## config.mk

```make
export PLATFORM = ihp-sg13g2
export DESIGN_NAME = axi_burst_writer
export DESIGN_NICKNAME = d
export VERILOG_FILES = /design/src/rtl/axi_burst_pkg.sv /design/src/rtl/axi_burst_len_calc.sv /design/src/rtl/axi_burst_writer.sv
export SDC_FILE = /design/constraint.sdc
export NUM_CORES = 1
export LEC_CHECK = 0
export BUFFER_PORTS_ARGS = -buffer_cell sg13g2_buf_2
export CAP_MARGIN = 5
export CORE_UTILIZATION = 40
export CTS_BUF_LIST = sg13g2_buf_8
export CTS_CLUSTER_SIZE = 6
export DETAILED_ROUTE_END_ITERATION = 12
export PLACE_DENSITY = 0.7
export SYNTH_ARGS = -nofsm -noshare
export SYNTH_HDL_FRONTEND = slang
export SYNTH_HIERARCHICAL = 1
export SYNTH_SLANG_ARGS = --single-unit
```

## constraint.sdc

```tcl
create_clock -name clk -period 3.8 [get_ports clk]
set_clock_uncertainty 0.05 [all_clocks]
set_input_delay 0.76 -clock clk [delete_from_list [all_inputs] [get_ports clk]]
set_output_delay 0.76 -clock clk [all_outputs]
set_load 0.02 [all_outputs]
```

## src/rtl/axi_burst_pkg.sv

```systemverilog
// Shared types and constants for the AXI burst writer: FSM states, status codes,
// AXI burst/response encodings and the 4 KB page size that bursts may not cross.
package axi_burst_pkg;

  typedef enum logic [2:0] {
    S_IDLE  = 3'd0,
    S_ADDR  = 3'd1,
    S_DATA  = 3'd2,
    S_RESP  = 3'd3,
    S_DONE  = 3'd4,
    S_ERROR = 3'd5
  } state_e;

  localparam logic [2:0] STATUS_IDLE  = 3'b000;
  localparam logic [2:0] STATUS_BUSY  = 3'b001;
  localparam logic [2:0] STATUS_DONE  = 3'b010;
  localparam logic [2:0] STATUS_ERROR = 3'b100;

  localparam logic [1:0] BURST_INCR  = 2'b01;
  localparam logic [1:0] RESP_OKAY   = 2'b00;
  localparam logic [1:0] RESP_EXOKAY = 2'b01;
  localparam logic [1:0] RESP_SLVERR = 2'b10;
  localparam logic [1:0] RESP_DECERR = 2'b11;

  localparam logic [12:0] BOUNDARY_4K = 13'h1000;

  // SLVERR and DECERR both have the upper response bit set.
  function automatic logic resp_is_error(input logic [1:0] resp);
    return resp[1];
  endfunction

endpackage

```

## src/rtl/axi_burst_len_calc.sv

```systemverilog
// Beats for the next burst: the smallest of words remaining, the burst limit
// and the beats that still fit before the next 4 KB page boundary.
module axi_burst_len_calc
  import axi_burst_pkg::*;
#(
  parameter int CNT_WIDTH = 3,
  parameter int SIZE_LOG2 = 2,
  parameter int MAX_BURST = 16
) (
  input  logic [11:0]          page_offset_i,
  input  logic [CNT_WIDTH-1:0] remaining_i,
  output logic [8:0]           beats_o
);

  logic [12:0] to_boundary_s;
  logic [31:0] cand_s;
  logic [31:0] beats_s;

  // Three-way minimum of remaining words, burst limit and page room.
  always_comb begin
    to_boundary_s = (BOUNDARY_4K - {1'b0, page_offset_i}) >> SIZE_LOG2;
    if (32'(remaining_i) < 32'(MAX_BURST)) begin
      cand_s = 32'(remaining_i);
    end else begin
      cand_s = 32'(MAX_BURST);
    end
    if (cand_s < 32'(to_boundary_s)) begin
      beats_s = cand_s;
    end else begin
      beats_s = 32'(to_boundary_s);
    end
    beats_o = 9'(beats_s);
  end

endmodule

```

## src/rtl/axi_burst_writer.sv

```systemverilog
// Writes a bank of source words to memory as a sequence of AXI INCR bursts,
// one burst outstanding at a time, reporting idle/busy/done/error status.
module axi_burst_writer
  import axi_burst_pkg::*;
#(
  parameter int DATA_WIDTH = 32,
  parameter int ADDR_WIDTH = 32,
  parameter int WORDS      = 6,
  parameter int MAX_BURST  = 16,
  parameter int ID_WIDTH   = 4
) (
  input  logic                                 clk,
  input  logic                                 areset,
  input  logic [WORDS-1:0][DATA_WIDTH-1:0]     regs_i,
  input  logic [ADDR_WIDTH-1:0]                base_addr_i,
  input  logic [$clog2(WORDS+1)-1:0]           word_count_i,
  input  logic                                 start_i,
  output logic [2:0]                           status_o,
  input  logic                                 status_read_i,
  output logic [ID_WIDTH-1:0]                  awid_o,
  output logic [ADDR_WIDTH-1:0]                awaddr_o,
  output logic [7:0]                           awlen_o,
  output logic [2:0]                           awsize_o,
  output logic [1:0]                           awburst_o,
  output logic                                 awvalid_o,
  input  logic                                 awready_i,
  output logic [ID_WIDTH-1:0]                  wid_o,
  output logic [DATA_WIDTH-1:0]                wdata_o,
  output logic [DATA_WIDTH/8-1:0]              wstrb_o,
  output logic                                 wlast_o,
  output logic                                 wvalid_o,
  input  logic                                 wready_i,
  input  logic [ID_WIDTH-1:0]                  bid_i,
  input  logic [1:0]                           bresp_i,
  input  logic                                 bvalid_i,
  output logic                                 bready_o
);

  localparam int BYTES     = DATA_WIDTH / 8;
  localparam int SIZE_LOG2 = $clog2(BYTES);
  localparam int CW        = $clog2(WORDS + 1);

  state_e                  state_q, state_d;
  logic [ADDR_WIDTH-1:0]   addr_q, addr_d;
  logic [CW-1:0]           remaining_q, remaining_d;
  logic [CW-1:0]           idx_q, idx_d;
  logic [8:0]              burst_beats_q, burst_beats_d;
  logic [8:0]              beats_left_q, beats_left_d;
  logic [2:0]              status_q, status_d;
  logic                    awvalid_q, awvalid_d;
  logic [ADDR_WIDTH-1:0]   awaddr_q, awaddr_d;
  logic [7:0]              awlen_q, awlen_d;
  logic                    wvalid_q, wvalid_d;
  logic [DATA_WIDTH-1:0]   wdata_q, wdata_d;
  logic                    wlast_q, wlast_d;
  logic                    bready_q, bready_d;

  logic [ADDR_WIDTH-1:0]   calc_addr_s;
  logic [CW-1:0]           calc_rem_s;
  logic [8:0]              calc_beats_s;
  logic [CW-1:0]           next_idx_s;
  logic [DATA_WIDTH-1:0]   next_word_s;
  logic                    bad_job_s;
  logic                    bid_unused_s;

  // Only one burst is ever outstanding, so the response ID carries no information.
  assign bid_unused_s = ^bid_i;

  // Length calculator sees the new job in IDLE and the post-burst position otherwise.
  always_comb begin
    if (state_q == S_IDLE) begin
      calc_addr_s = base_addr_i;
      calc_rem_s  = word_count_i;
    end else begin
      calc_addr_s = addr_q + (ADDR_WIDTH'(burst_beats_q) << SIZE_LOG2);
      calc_rem_s  = remaining_q - CW'(burst_beats_q);
    end
  end

  axi_burst_len_calc #(
    .CNT_WIDTH (CW),
    .SIZE_LOG2 (SIZE_LOG2),
    .MAX_BURST (MAX_BURST)
  ) u_len_calc (
    .page_offset_i (calc_addr_s[11:0]),
    .remaining_i   (calc_rem_s),
    .beats_o       (calc_beats_s)
  );

  // Word to present on the next W beat and job validity check.
  always_comb begin
    if (state_q == S_ADDR) begin
      next_idx_s = idx_q;
    end else begin
      next_idx_s = idx_q + CW'(1'b1);
    end
    if (next_idx_s < CW'(WORDS)) begin
      next_word_s = regs_i[next_idx_s];
    end else begin
      next_word_s = {DATA_WIDTH{1'b0}};
    end
    bad_job_s = (word_count_i == {CW{1'b0}}) ||
                (32'(word_count_i) > 32'(WORDS)) ||
                (|base_addr_i[SIZE_LOG2-1:0]);
  end

  // Next-state and next-output logic; every output is taken from a flop.
  always_comb begin
    state_d       = state_q;
    addr_d        = addr_q;
    remaining_d   = remaining_q;
    idx_d         = idx_q;
    burst_beats_d = burst_beats_q;
    beats_left_d  = beats_left_q;
    status_d      = status_q;
    awvalid_d     = awvalid_q;
    awaddr_d      = awaddr_q;
    awlen_d       = awlen_q;
    wvalid_d      = wvalid_q;
    wdata_d       = wdata_q;
    wlast_d       = wlast_q;
    bready_d      = bready_q;
    case (state_q)
      S_IDLE: begin
        if (start_i) begin
          if (bad_job_s) begin
            state_d  = S_ERROR;
            status_d = STATUS_ERROR;
          end else begin
            state_d       = S_ADDR;
            status_d      = STATUS_BUSY;
            addr_d        = base_addr_i;
            remaining_d   = word_count_i;
            idx_d         = {CW{1'b0}};
            burst_beats_d = calc_beats_s;
            awvalid_d     = 1'b1;
            awaddr_d      = base_addr_i;
            awlen_d       = 8'(calc_beats_s - 9'd1);
          end
        end else begin
          status_d = STATUS_IDLE;
        end
      end
      S_ADDR: begin
        if (awready_i) begin
          state_d      = S_DATA;
          awvalid_d    = 1'b0;
          wvalid_d     = 1'b1;
          wdata_d      = next_word_s;
          wlast_d      = (burst_beats_q == 9'd1);
          beats_left_d = burst_beats_q;
        end else begin
          awvalid_d = 1'b1;
        end
      end
      S_DATA: begin
        if (wready_i) begin
          idx_d        = idx_q + CW'(1'b1);
          beats_left_d = beats_left_q - 9'd1;
          if (wlast_q) begin
            state_d  = S_RESP;
            wvalid_d = 1'b0;
            wlast_d  = 1'b0;
            bready_d = 1'b1;
          end else begin
            wdata_d = next_word_s;
            wlast_d = (beats_left_q == 9'd2);
          end
        end else begin
          wvalid_d = 1'b1;
        end
      end
      S_RESP: begin
        if (bvalid_i) begin
          bready_d = 1'b0;
          if (resp_is_error(bresp_i)) begin
            state_d  = S_ERROR;
            status_d = STATUS_ERROR;
          end else begin
            addr_d      = calc_addr_s;
            remaining_d = calc_rem_s;
            if (calc_rem_s == {CW{1'b0}}) begin
              state_d  = S_DONE;
              status_d = STATUS_DONE;
            end else begin
              state_d       = S_ADDR;
              awvalid_d     = 1'b1;
              awaddr_d      = calc_addr_s;
              awlen_d       = 8'(calc_beats_s - 9'd1);
              burst_beats_d = calc_beats_s;
            end
          end
        end else begin
          bready_d = 1'b1;
        end
      end
      S_DONE, S_ERROR: begin
        if (status_read_i) begin
          state_d  = S_IDLE;
          status_d = STATUS_IDLE;
        end else begin
          state_d = state_q;
        end
      end
      default: begin
        state_d   = S_IDLE;
        status_d  = STATUS_IDLE;
        awvalid_d = 1'b0;
        wvalid_d  = 1'b0;
        wlast_d   = 1'b0;
        bready_d  = 1'b0;
      end
    endcase
  end

  // State and output registers; reset takes effect without waiting for clk.
  always_ff @(posedge clk or posedge areset) begin
    if (areset) begin
      state_q       <= S_IDLE;
      addr_q        <= {ADDR_WIDTH{1'b0}};
      remaining_q   <= {CW{1'b0}};
      idx_q         <= {CW{1'b0}};
      burst_beats_q <= 9'd0;
      beats_left_q  <= 9'd0;
      status_q      <= STATUS_IDLE;
      awvalid_q     <= 1'b0;
      awaddr_q      <= {ADDR_WIDTH{1'b0}};
      awlen_q       <= 8'd0;
      wvalid_q      <= 1'b0;
      wdata_q       <= {DATA_WIDTH{1'b0}};
      wlast_q       <= 1'b0;
      bready_q      <= 1'b0;
    end else begin
      state_q       <= state_d;
      addr_q        <= addr_d;
      remaining_q   <= remaining_d;
      idx_q         <= idx_d;
      burst_beats_q <= burst_beats_d;
      beats_left_q  <= beats_left_d;
      status_q      <= status_d;
      awvalid_q     <= awvalid_d;
      awaddr_q      <= awaddr_d;
      awlen_q       <= awlen_d;
      wvalid_q      <= wvalid_d;
      wdata_q       <= wdata_d;
      wlast_q       <= wlast_d;
      bready_q      <= bready_d;
    end
  end

  assign status_o  = status_q;
  assign awid_o    = {ID_WIDTH{1'b0}};
  assign awaddr_o  = awaddr_q;
  assign awlen_o   = awlen_q;
  assign awsize_o  = 3'(SIZE_LOG2);
  assign awburst_o = BURST_INCR;
  assign awvalid_o = awvalid_q;
  assign wid_o     = {ID_WIDTH{1'b0}};
  assign wdata_o   = wdata_q;
  assign wstrb_o   = {BYTES{1'b1}};
  assign wlast_o   = wlast_q;
  assign wvalid_o  = wvalid_q;
  assign bready_o  = bready_q;

endmodule

```

After elaboration in Yosys (flattened, before gate mapping)
Cells that the tools add are included.
{"block": "op_classes", "n_addsub": 6, "n_eq_ne": 19, "reduce_logical": 25, "bitwise_logic": 4, "order_cmp": 4, "n_mux": 79}
{"operator": "2-to-1 mux 32 bit", "count": 13}
{"operator": "case mux 32 bit (2 select lines)", "count": 3}
{"operator": "binary-select mux 32 bit (select 3 bit)", "count": 1}
{"operator": "2-to-1 mux 9 bit", "count": 8}
{"operator": "2-to-1 mux 3 bit", "count": 23}
{"operator": "2-to-1 mux 8 bit", "count": 5}
{"operator": "case mux 9 bit (2 select lines)", "count": 2}
{"operator": "adder 32 x 11 -> 32 bit", "count": 1}
{"operator": "!= test 2 bit, second input constant", "count": 10}
{"operator": "AND reduction 6 bit", "count": 3}
{"operator": "case mux 8 bit (2 select lines)", "count": 1}
{"operator": "2-to-1 mux 1 bit", "count": 15}
{"operator": "case mux 3 bit (5 select lines)", "count": 1}
{"operator": "subtractor 13 x 12 -> 13 bit, first input constant", "count": 1}
{"operator": "case mux 3 bit (2 select lines)", "count": 2}
{"operator": "case mux 3 bit (4 select lines)", "count": 1}
{"operator": "AND reduction 3 bit", "count": 4}
{"operator": "AND reduction 4 bit", "count": 3}
{"operator": "less-than comparator 3 x 11 -> 1 bit", "count": 1}
{"operator": "equality test 9 x 1 -> 1 bit, second input constant", "count": 1}
{"operator": "equality test 9 x 2 -> 1 bit, second input constant", "count": 1}
{"operator": "zero test 3 bit", "count": 3}
{"operator": "case mux 1 bit (3 select lines)", "count": 3}
{"operator": "subtractor 9 x 1 -> 9 bit, second input constant", "count": 1}
{"operator": "18 further kinds", "count": 30}
{"block": "totals", "regBits": 138, "input_bits": 240, "elab_cells": 151, "output_inout_bits": 96}

Logic depth before layout (Yosys ltp)
Gate-level depths: netlist (run 1).
{"block": "logic_depth", "depth_word": 10, "depth_mapped": 21, "ltp_nobuf": 19}

Hierarchy
The synthesis (run 1) kept the hierarchy.
{"module": "axi_burst_writer", "seq_area_each_um2": 6760.5, "n_inst": 1, "cells_each": 993, "area_each_um2": 16355.7}
{"module": "axi_burst_len_calc", "seq_area_each_um2": 0.0, "n_inst": 1, "cells_each": 31, "area_each_um2": 288.4}

Worst setup path after synthesis (run 1)
OpenSTA, ideal clock, no wires.
{"block": "synth_path", "path_type": "register to register", "from": "reg burst_beats_q[1]", "to": "reg awlen_q[7] (netlist: awlen_o[7])", "path_buffers": 1, "setup_time_ns": 0.127, "synth_period_minus_slack_ns": 2.693, "arrival_time_ns": 2.517, "t_required_ns": 3.623, "setup_slack_ns": 1.107, "stages_incl_launch_ff": 21, "cell_sequence": "dfrbpq_1 buf_16 a22oi_1 nor4_2 a21o_1 nand3_1 nand2_1 a22oi_1 xnor2_1 o21ai_1 nand3_1 nor3_2 o21ai_1 mux2_1 nor3_1 nor2b_1 nor2b_1 nor2b_1 nor2b_1 xnor2_1 o21ai_1"}
{"block": "synth_between", "elab_chain_cells": 10, "elab_cells_between_ends": 17, "cone_classes": "4 x add/sub; 1 x order compare; 1 x eq/ne; 9 x mux; 2 x reduce/logical"}
{"element": "from (decl)", "line_no": "axi_burst_writer.sv:47", "text": "logic [8:0] burst_beats_q, burst_beats_d;"}
{"element": "from (signal assigned)", "line_no": "axi_burst_writer.sv:238", "text": "burst_beats_q <= burst_beats_d;"}
{"element": "adder 32 x 11 -> 32 bit (*)", "line_no": "axi_burst_writer.sv:75", "text": "calc_addr_s = addr_q + (ADDR_WIDTH'(burst_beats_q) << SIZE_LOG2);"}
{"element": "2-to-1 mux 32 bit (*)", "line_no": "axi_burst_writer.sv:71", "text": "if (state_q == S_IDLE) begin"}
{"element": "named net calc_addr_s[10]", "line_no": "axi_burst_writer.sv:58", "text": "logic [ADDR_WIDTH-1:0] calc_addr_s;"}
{"element": "subtractor 13 x 12 -> 13 bit (*)", "line_no": "axi_burst_len_calc.sv:21", "text": "to_boundary_s = (BOUNDARY_4K - {1'b0, page_offset_i}) >> SIZE_LOG2;"}
{"element": "less-than comparator 3 x 11 -> 1 bit (*)", "line_no": "axi_burst_len_calc.sv:27", "text": "if (cand_s < 32'(to_boundary_s)) begin"}
{"element": "2-to-1 mux 9 bit (*)", "line_no": "axi_burst_len_calc.sv:27"}
{"element": "subtractor 8 x 1 -> 8 bit (*)", "line_no": "axi_burst_writer.sv:138, axi_burst_writer.sv:189"}
{"element": "2-to-1 mux 8 bit", "line_no": "axi_burst_writer.sv:182", "text": "if (calc_rem_s == {CW{1'b0}}) begin"}
{"element": "2-to-1 mux 8 bit", "line_no": "axi_burst_writer.sv:176", "text": "if (resp_is_error(bresp_i)) begin"}
{"element": "2-to-1 mux 8 bit", "line_no": "axi_burst_writer.sv:174", "text": "if (bvalid_i) begin"}
{"element": "case mux 8 bit (2 select lines) (*)", "line_no": "axi_burst_writer.sv:123", "text": "case (state_q)"}
{"element": "to (signal assigned)", "line_no": "axi_burst_writer.sv:243", "text": "awlen_q <= awlen_d;"}
{"element": "to (decl)", "line_no": "axi_burst_writer.sv:52", "text": "logic [7:0] awlen_q, awlen_d;"}
The timed path passes the listed nets; every way through them passes the cells marked *. The select of a mux whose other input is x is not followed.
A chain may end at the register's enable or synchronous reset.

Worst setup path in the final report (run 1)
Ends and elaborated chain as after synthesis.

==> results summary, run 1 <==
The number of diodes is 0. Together, buffers and inverters on the worst path number 1. The area added between synthesis and finish came out at 23.1%. The clock net sink count is 138.

The insertion delay to the later sink of the worst-skew pair came out at 310 ps. Dividing the synthesized area by the synthesized cell count gives 16.3 um^2. Setup repair after global routing left no endpoint under its margin. The clock input transition at the sequential cells of the worst setup and hold paths is 30 ps. The data required time at the worst endpoint is 3920 ps. The largest net degree at the start of global routing came out at 17. The clock period could shrink to 3320 ps. The worst setup path is captured at a register. The total global routing overflow is 0. In this run the core area contains 53 standard-cell rows. The starting density of the core is 40.8%. The critical path goes through buf_1, a22oi_1, nor4_2, or2_1, a22oi_1, nand2_1, xnor2_1, o21ai_1, nand4_1, nor3_2, o21ai_1, mux2_1, nor3_1, nor2b_1, nor2b_1, nor2b_1, nor2b_1, xnor2_1, o21ai_1. The average wire length per cell after detail routing is 30.9 um. The total DRC errors in the routed layout is 0. The cell chosen for the clock root is buf_8. The total track usage is 9.95%.

The routed layout has 8721 vias. The critical-path maximum fanout is 8. During tapcell insertion the tool placed 0 well taps. The number of max-slew violations in the final report is 0.

The number of H-tree branching levels is 5. The maximum clock rate came out at 301 MHz. The die width came out at 239 um. Ranked by instance count, the synthesized netlist is headed by o21ai_1 (147), dfrbpq_1 (138), nand2_1 (92). The final worst slack came out at 476 ps. The run finished, with violations left. In this run, placement finished with an instance count of 1345. The die span in y is 239 um.

The synthesized design spends more area on one cell type than any other, namely dfrbpq_1. The fraction of the core area covered by cells at the end of the flow came out at 50.3%. Fill cells in the final layout number 2396.

The arrival time at the worst endpoint is 3450 ps. Before antenna repair, the detailed router went through 5 iterations. The slowest stage cell on the critical path is nor4_2. Setup violations remaining at the end of the flow were counted as 0. The max-fanout violation count came out at 1. The core area is 40800 um^2.

The worst setup path is of the reg2reg kind. The estimated wirelength of the detail-placed design is 35800 um. Dividing the detail-routed via count by the number of cells gives 6.21. The share of post-route cells with drive strength above 1 came out at 26.6%. The count of max-cap constraint violations is 0.

The number of hold violations in the final report is 0. Counting stages on the worst path, the most repeated cell is nor2b_1. The top cell family by delay on the critical path is simple AND/OR/NAND/NOR gates.

The delay of the slowest cell on the worst path came out at 250 ps. In this run the count of I/O pins placed on the die edge is 336. The portion of synthesized cell area occupied by the leading cell type came out at 40.6%. The violation count after the first detailed-route iteration came out at 509.

Counting along the longest clock path gives a buffer depth of 3. The power density over the cells is 458 nW/um^2. TritonCTS built the clock tree.

The number of synthesis warnings is 4. The peak supply drop is 10.6 mV. The library cell with the highest instance count after synthesis is o21ai_1. The net count reported at finish is 1636. The number of clock buffers added by TritonCTS is 49. The number of buffers added on ports is 313. The post-route total power is 9.38 mW. The slew at the pin with the worst max-slew slack came out at 660 ps. The sequential element share of the synthesized area is 40.6%.

The dominant synthesized flop cell is dfrbpq_1. The static power due to leakage came out at 1390 nW. The count of state elements after synthesis came out at 138. The routed wire length came out at 43300 um. The initial antenna violation count came out at 0. The portion of the clock cycle consumed by the worst path in the final layout came out at 87.5%. The setup TNS came out at 0 ps. The final reports fail on max-fanout violations. By area the synthesized netlist is led by dfrbpq_1 (41%), o21ai_1 (8.0%), mux4_1 (7.3%). Prior to clock tree synthesis, the placed netlist has a worst setup slack of 533 ps. The count of distinct cell types in the synthesized netlist came out at 37. At the end of routability-driven placement, the weighted congestion stood at 0.697. The tightest min-delay check is of the reg2reg type.

The post-synthesis instance area is 16600 um^2. The first global-routing pass estimated 65600 um of wire. The count of antenna-violating nets left after detailed routing came out at 0.

The gate count of the mapped netlist is 1024. The worst pin sits at a relative slew slack of 73.7%. The final cell count without fillers is 1404. The post-CTS repair timing setup buffer count came out at 0. The category of the worst setup path launch point is a register. The count of cells resized by post-cts repair is 0. The hold buffer count at cts is 0. The via count of the first global-routing pass is 9400. The die area is 57100 um^2.
-- cell families (layout without fill, tap and decap cells) --
kind of cell / Yosys count / count (layout) / synth area share (%)
DFF: 138 / 138 / 40.6
other: 3 / 23 / 0.131
buffers and inverters: 161 / 521 / 8.28
muxes: 96 / 96 / 14.3
xor gates and xnor gates: 54 / 54 / 4.71
AOI/OAI and AO/OA: 287 / 287 / 17.0
and+or+nand+nor: 285 / 285 / 14.9
-- worst register-to-register path, stage delays in order, from the launching register on --
cell	delay, ps
dfrbpq_1	200
buf_1	190
a22oi_1	140
nor4_2	250
or2_1	160
a22oi_1	160
nand2_1	130
xnor2_1	110
o21ai_1	130
nand4_1	160
nor3_2	180
o21ai_1	130
mux2_1	210
nor3_1	240
nor2b_1	190
nor2b_1	150
nor2b_1	160
nor2b_1	140
xnor2_1	70
o21ai_1	70
-- where the power goes --
part	switching (mW)	internal, mW
sequential	0.368	3.01
combinational	2.44	2.12
clock	0.479	0.949
-- registers in the layout, summed over array words and instances, names as in the netlist --
register,flops
idx_q,3
wdata_o,32
beats_left_q,9
state_q,3
status_o,3
remaining_q,3
bready_o,1
addr_q,32
awlen_o,8
burst_beats_q,9
wlast_o,1
awaddr_o,32
awvalid_o,1
wvalid_o,1
-- per-stage QoR --
step,area (um^2),hold slack (ps)
floorplan,16800,206
global placement,19300,219
detailed placement,19300,221
CTS,20500,228
global route,20500,231
finish,20500,224
-- path summary, 6_finish.rpt --
path	startpoint	to	slack [ps]	cells after the start
setup reg to reg	burst_beats_q[1]	awlen_o[7]	480	19
hold reg to reg	addr_q[1]	addr_q[1]	220	1
setup / recovery	burst_beats_q[1]	awlen_o[7]	480	19
max in group asynchronous	areset	awlen_o[1]	2130	5
min in group asynchronous	areset	addr_q[27]	720	2
hold / removal	addr_q[1]	addr_q[1]	220	1
-- placed cells by master (no fill, tap or decap), types with 2 or more instances in the layout --
master and n:
a21o_1 13, a21oi_1 39, a21oi_2 2, a221oi_1 6
a22oi_1 80, and2_1 16, and3_1 5, and4_1 2
buf_1 106, buf_2 317, buf_8 49, dfrbpq_1 138
inv_1 48, mux2_1 64, mux4_1 32, nand2_1 92
nand2b_1 13, nand3_1 41, nand4_1 10, nor2_1 48
nor2b_1 15, nor3_1 16, nor3_2 2, nor4_1 5
o21ai_1 147, or2_1 4, or3_1 5, or4_1 8
tiehi 6, tielo 17, xnor2_1 33, xor2_1 21
-- routing by layer --
layer / vias up / routed length (um) / global-route usage [%]
Metal1: 4505 / - / -
Metal5: - / 32 / 0
Metal3: 196 / 22000 / 17.9
Metal2: 4011 / 20100 / 22.1
Metal4: 9 / 1200 / 0.115
-- cell type report --
type / count / area (um^2) / area share [%]
timing repair buffer: 424 / 3660 / 17.9
tie: 23 / 167 / 0.815
clock inverter: 10 / 54.4 / 0.266
multi-input combinational: 722 / 8490 / 41.4
sequential: 138 / 6760 / 33.0
clock buffer: 49 / 1160 / 5.64
inverter: 38 / 207 / 1.01
Note: power is estimated with default switching activity, not from simulation.
==> inputs of run 2 (changes only) <==
--- a/config.mk
+++ b/config.mk
@@ -7,11 +7,11 @@
 export LEC_CHECK = 0
 export BUFFER_PORTS_ARGS = -buffer_cell sg13g2_buf_2
 export CAP_MARGIN = 5
-export CORE_UTILIZATION = 40
+export CORE_UTILIZATION = 37
 export CTS_BUF_LIST = sg13g2_buf_8
 export CTS_CLUSTER_SIZE = 6
 export DETAILED_ROUTE_END_ITERATION = 12
-export PLACE_DENSITY = 0.7
+export PLACE_DENSITY = 0.66
 export SYNTH_ARGS = -nofsm -noshare
 export SYNTH_HDL_FRONTEND = slang
 export SYNTH_HIERARCHICAL = 1
==> constraint.sdc (replaced) <==
create_clock -name clk -period 3.1 [get_ports clk]
set_clock_uncertainty 0.05 [all_clocks]
set_input_delay 0.62 -clock clk [delete_from_list [all_inputs] [get_ports clk]]
set_output_delay 0.62 -clock clk [all_outputs]
set_load 0.02 [all_outputs]
==> run 2 against run 1 <==
Net effect: the run still ends with max-fanout violations unresolved; combinational power rose by 25%; final cell count rose by 1.1%; sequential power rose by 22%; first-iteration DRC count fell by 4.3%; sequential share of layout area fell by 0.20 points; cell area rose by 0.67%; critical path depth did not move; global-route usage fell by 0.49 points; critical endpoint unchanged.
==> results summary, run 2 (synthesized netlist as in run 1, its figures left out) <==
The largest individual stage delay along the critical path comes from the cell dfrbpq_1. The number of setup violations in the final report came out at 0 (unchanged). TritonCTS built the clock tree. The via count of the first global-routing pass is 9383 (-0.18%). The arrival time at the worst endpoint is 3000 ps (-450 ps). The initial antenna violation count came to 0 (unchanged).

The number of buffers on the longest clock path is 3 (unchanged). The number of buffers and inverters on the critical path is 0 (-1). Setup repair after global routing left no endpoint under its margin.

The peak supply drop came out at 13.6 mV (+28%). The max-fanout violation count came out at 1 (unchanged). Among the stages of the critical path, the cell type that occurs most often is o21ai_1. The number of max-slew violations in the final report was 0 (unchanged). The total iterations of the first detailed-routing run is 5 (unchanged). The share of post-route cells with drive strength above 1 is 26.8% (+0.26 points).

The hold buffer count at cts is 0 (unchanged). The routed wire length came out at 44500 um (+2.7%). The core area is 44000 um^2 (+7.9%). The total CTS buffers came to 49 (unchanged). The worst hold path belongs to the class reg2reg.

The setup TNS is 0 ps (unchanged). The clock input transition at the sequential cells of the worst setup and hold paths is 20 ps (about the same). The setup path with the least slack is of type reg2reg. The insertion delay to the later sink of the worst-skew pair is 310 ps (about the same).

The worst-case hold slack is 227 ps (+2.66 ps). The portion of the clock cycle consumed by the worst path in the final layout came out at 92.8% (+5.4 points). The total DRC errors in the routed layout is 0 (unchanged).

The final estimated routing congestion in global placement came out at 0.698 (about the same). The post-placement cell count came out at 1358 (+0.97%). The violation count after the first detailed-route iteration is 487 (-4.3%). STA classifies the critical path startpoint as a register.

The power density over the cells came out at 562 nW/um^2 (+23%). The static power due to leakage is 1590 nW (+14%). The shortest period the worst path allows is 2880 ps (-446 ps). The wire length of the first global-routing pass is 66300 um (+1.0%). The net count reported at finish came out at 1652 (+0.98%). The final reports fail on max-fanout violations. In the layout the commonest cells are buf_2 (319), o21ai_1 (147), dfrbpq_1 (136). From synthesis to final layout, the design area changed by 23.9%.

Broken down by cell family, the worst path's largest delay share belongs to simple AND/OR/NAND/NOR gates. The slew at the pin with the worst max-slew slack came out at 476 ps (-184 ps). The largest net degree at the start of global routing came out at 17 (unchanged).

Clock tree synthesis selected as its root buffer the cell buf_8. The count of vias placed by the detailed router came out at 8787 (+0.76%). The number of hold violations in the final report is 0 (unchanged). The number of buffers added on ports is 313 (unchanged). The count of antenna-violating nets left after detailed routing came out at 0 (unchanged).

Traced cell by cell, the critical path runs through a22oi_1, o21ai_1, a21o_1, nand3_1, nand2_1, a22oi_1, xnor2_1, o21ai_1, nand3_1, nor3_2, o21ai_1, mux2_2, nor3_2, nor2b_2, nor2b_1, nor2b_1, nor2b_1, xnor2_1, o21ai_1. The estimated wirelength of the detail-placed design came to 36900 um (+3.1%). The final cell count without fillers is 1420 (+1.1%). The number of diodes is 0 (unchanged). STA classifies the critical path endpoint as a register. The critical-path maximum fanout came out at 5 (-3).

The library cell used most frequently in the layout, excluding fill and tap cells, is buf_2. The filler cell count came out at 2644 (+10%). The worst slew margin relative to its limit came out at 81.0% (+7.4 points). The total global routing overflow is 0 (unchanged).

The total length of routed Metal3 wires came to 22000 um (about the same). The total track usage came to 9.46% (-0.49 points). The delay of the slowest cell on the worst path came out at 230 ps (-20 ps). The number of core rows is 55 (+3.8%). The number of H-tree branching levels came out at 5 (unchanged). The clock net sink count came to 138 (unchanged).

The average wire length per cell after detail routing came to 31.3 um (+1.5%). The vias per cell came out at 6.19 (-0.38%). The length of routed wiring on Metal2 came out at 21700 um (+7.6%).

The starting density of the core is 37.8% (-3.0 points). The die width came out at 247 um (+3.4%). The I/O pin count is 336 (unchanged).

The data required time at the worst endpoint came to 3220 ps (-700 ps). The count of max-cap constraint violations came to 0 (unchanged). The die span in y is 247 um (+3.4%). The routed length on Metal4 came to 872 um (-27%). The flow ran to the end, but the final reports show violations. The die area came out at 61100 um^2 (+6.9%).

The number of well taps came out at 0 (unchanged). The maximum clock rate is 347 MHz (+15%).
[run 2: cell types whose count changed in the layout (fill, tap and decap cells not counted), sizes merged]
| cell | previous run | this run |
|---|---|---|
| buf | 473 | 489 |
[run 2: final cells by class]
type / count / area [um^2] / area share [%]
multi-input combinational: 722 / 8500 / 41.2
sequential: 138 / 6760 / 32.8
tie: 23 / 167 / 0.809
inverter: 38 / 209 / 1.01
clock buffer: 49 / 1160 / 5.60
timing repair buffer: 440 / 3780 / 18.3
clock inverter: 10 / 54.4 / 0.264
[run 2: report_power, final]
group	internal [mW]	switching (mW)
registers	3.70	0.435
logic	2.65	3.04
clock network	1.16	0.601
total	7.51	4.08
[run 2: final timing paths]
kind | from | end | slack, ps | cells past startpoint
max | addr_q[5] | awlen_o[7] | 220 | 19
max reg2reg | addr_q[5] | awlen_o[7] | 220 | 19
max in group asynchronous | areset | awaddr_o[0] | 1720 | 5
min in group asynchronous | areset | addr_q[22] | 560 | 2
min reg2reg | addr_q[1] | addr_q[1] | 230 | 1
min | addr_q[1] | addr_q[1] | 230 | 1
[run 2: what timing repair did]
action                                 in CTS  in global routing
gates resized for setup                     0                  6
setup buffers                               0                  3
endpoints found under the hold margin       0                  0
setup endpoints to repair                   0                  2
[run 2: metal layers]
| layer | global-route usage (%) | vias up | part of all wire (%) |
|---|---|---|---|
| Metal3 | 16.6 | 133 | 49 |
| Metal4 | 0.0712 | 0 | 2.0 |
| Metal1 | - | 4529 | - |
| Metal5 | 0 | - | 0 |
| Metal2 | 21.6 | 4125 | 49 |
[run 2: stage by stage]
step / setup slack (ps) / total power [mW] / instance area (um^2) / util [%]
2_1_floorplan: 407 / 8.43 / 16800 / -
3_3_place_gp: 162 / 9.70 / 19400 / 44.0
3_5_place_dp: 92.7 / 9.79 / 19400 / 44.0
4_1_cts: 91.2 / 11.6 / 20600 / 46.8
5_1_grt: 4.54 / 12.3 / 20600 / 46.9
6_report: 222 / 11.6 / 20600 / 46.9
[run 2: worst register-to-register path: stages, from the launching register on]
cell	delay, ps
dfrbpq_1	230
a22oi_1	180
o21ai_1	140
a21o_1	130
nand3_1	160
nand2_1	70
a22oi_1	70
xnor2_1	160
o21ai_1	130
nand3_1	130
nor3_2	170
o21ai_1	120
mux2_2	200
nor3_2	110
nor2b_2	140
nor2b_1	130
nor2b_1	150
nor2b_1	130
xnor2_1	80
o21ai_1	80
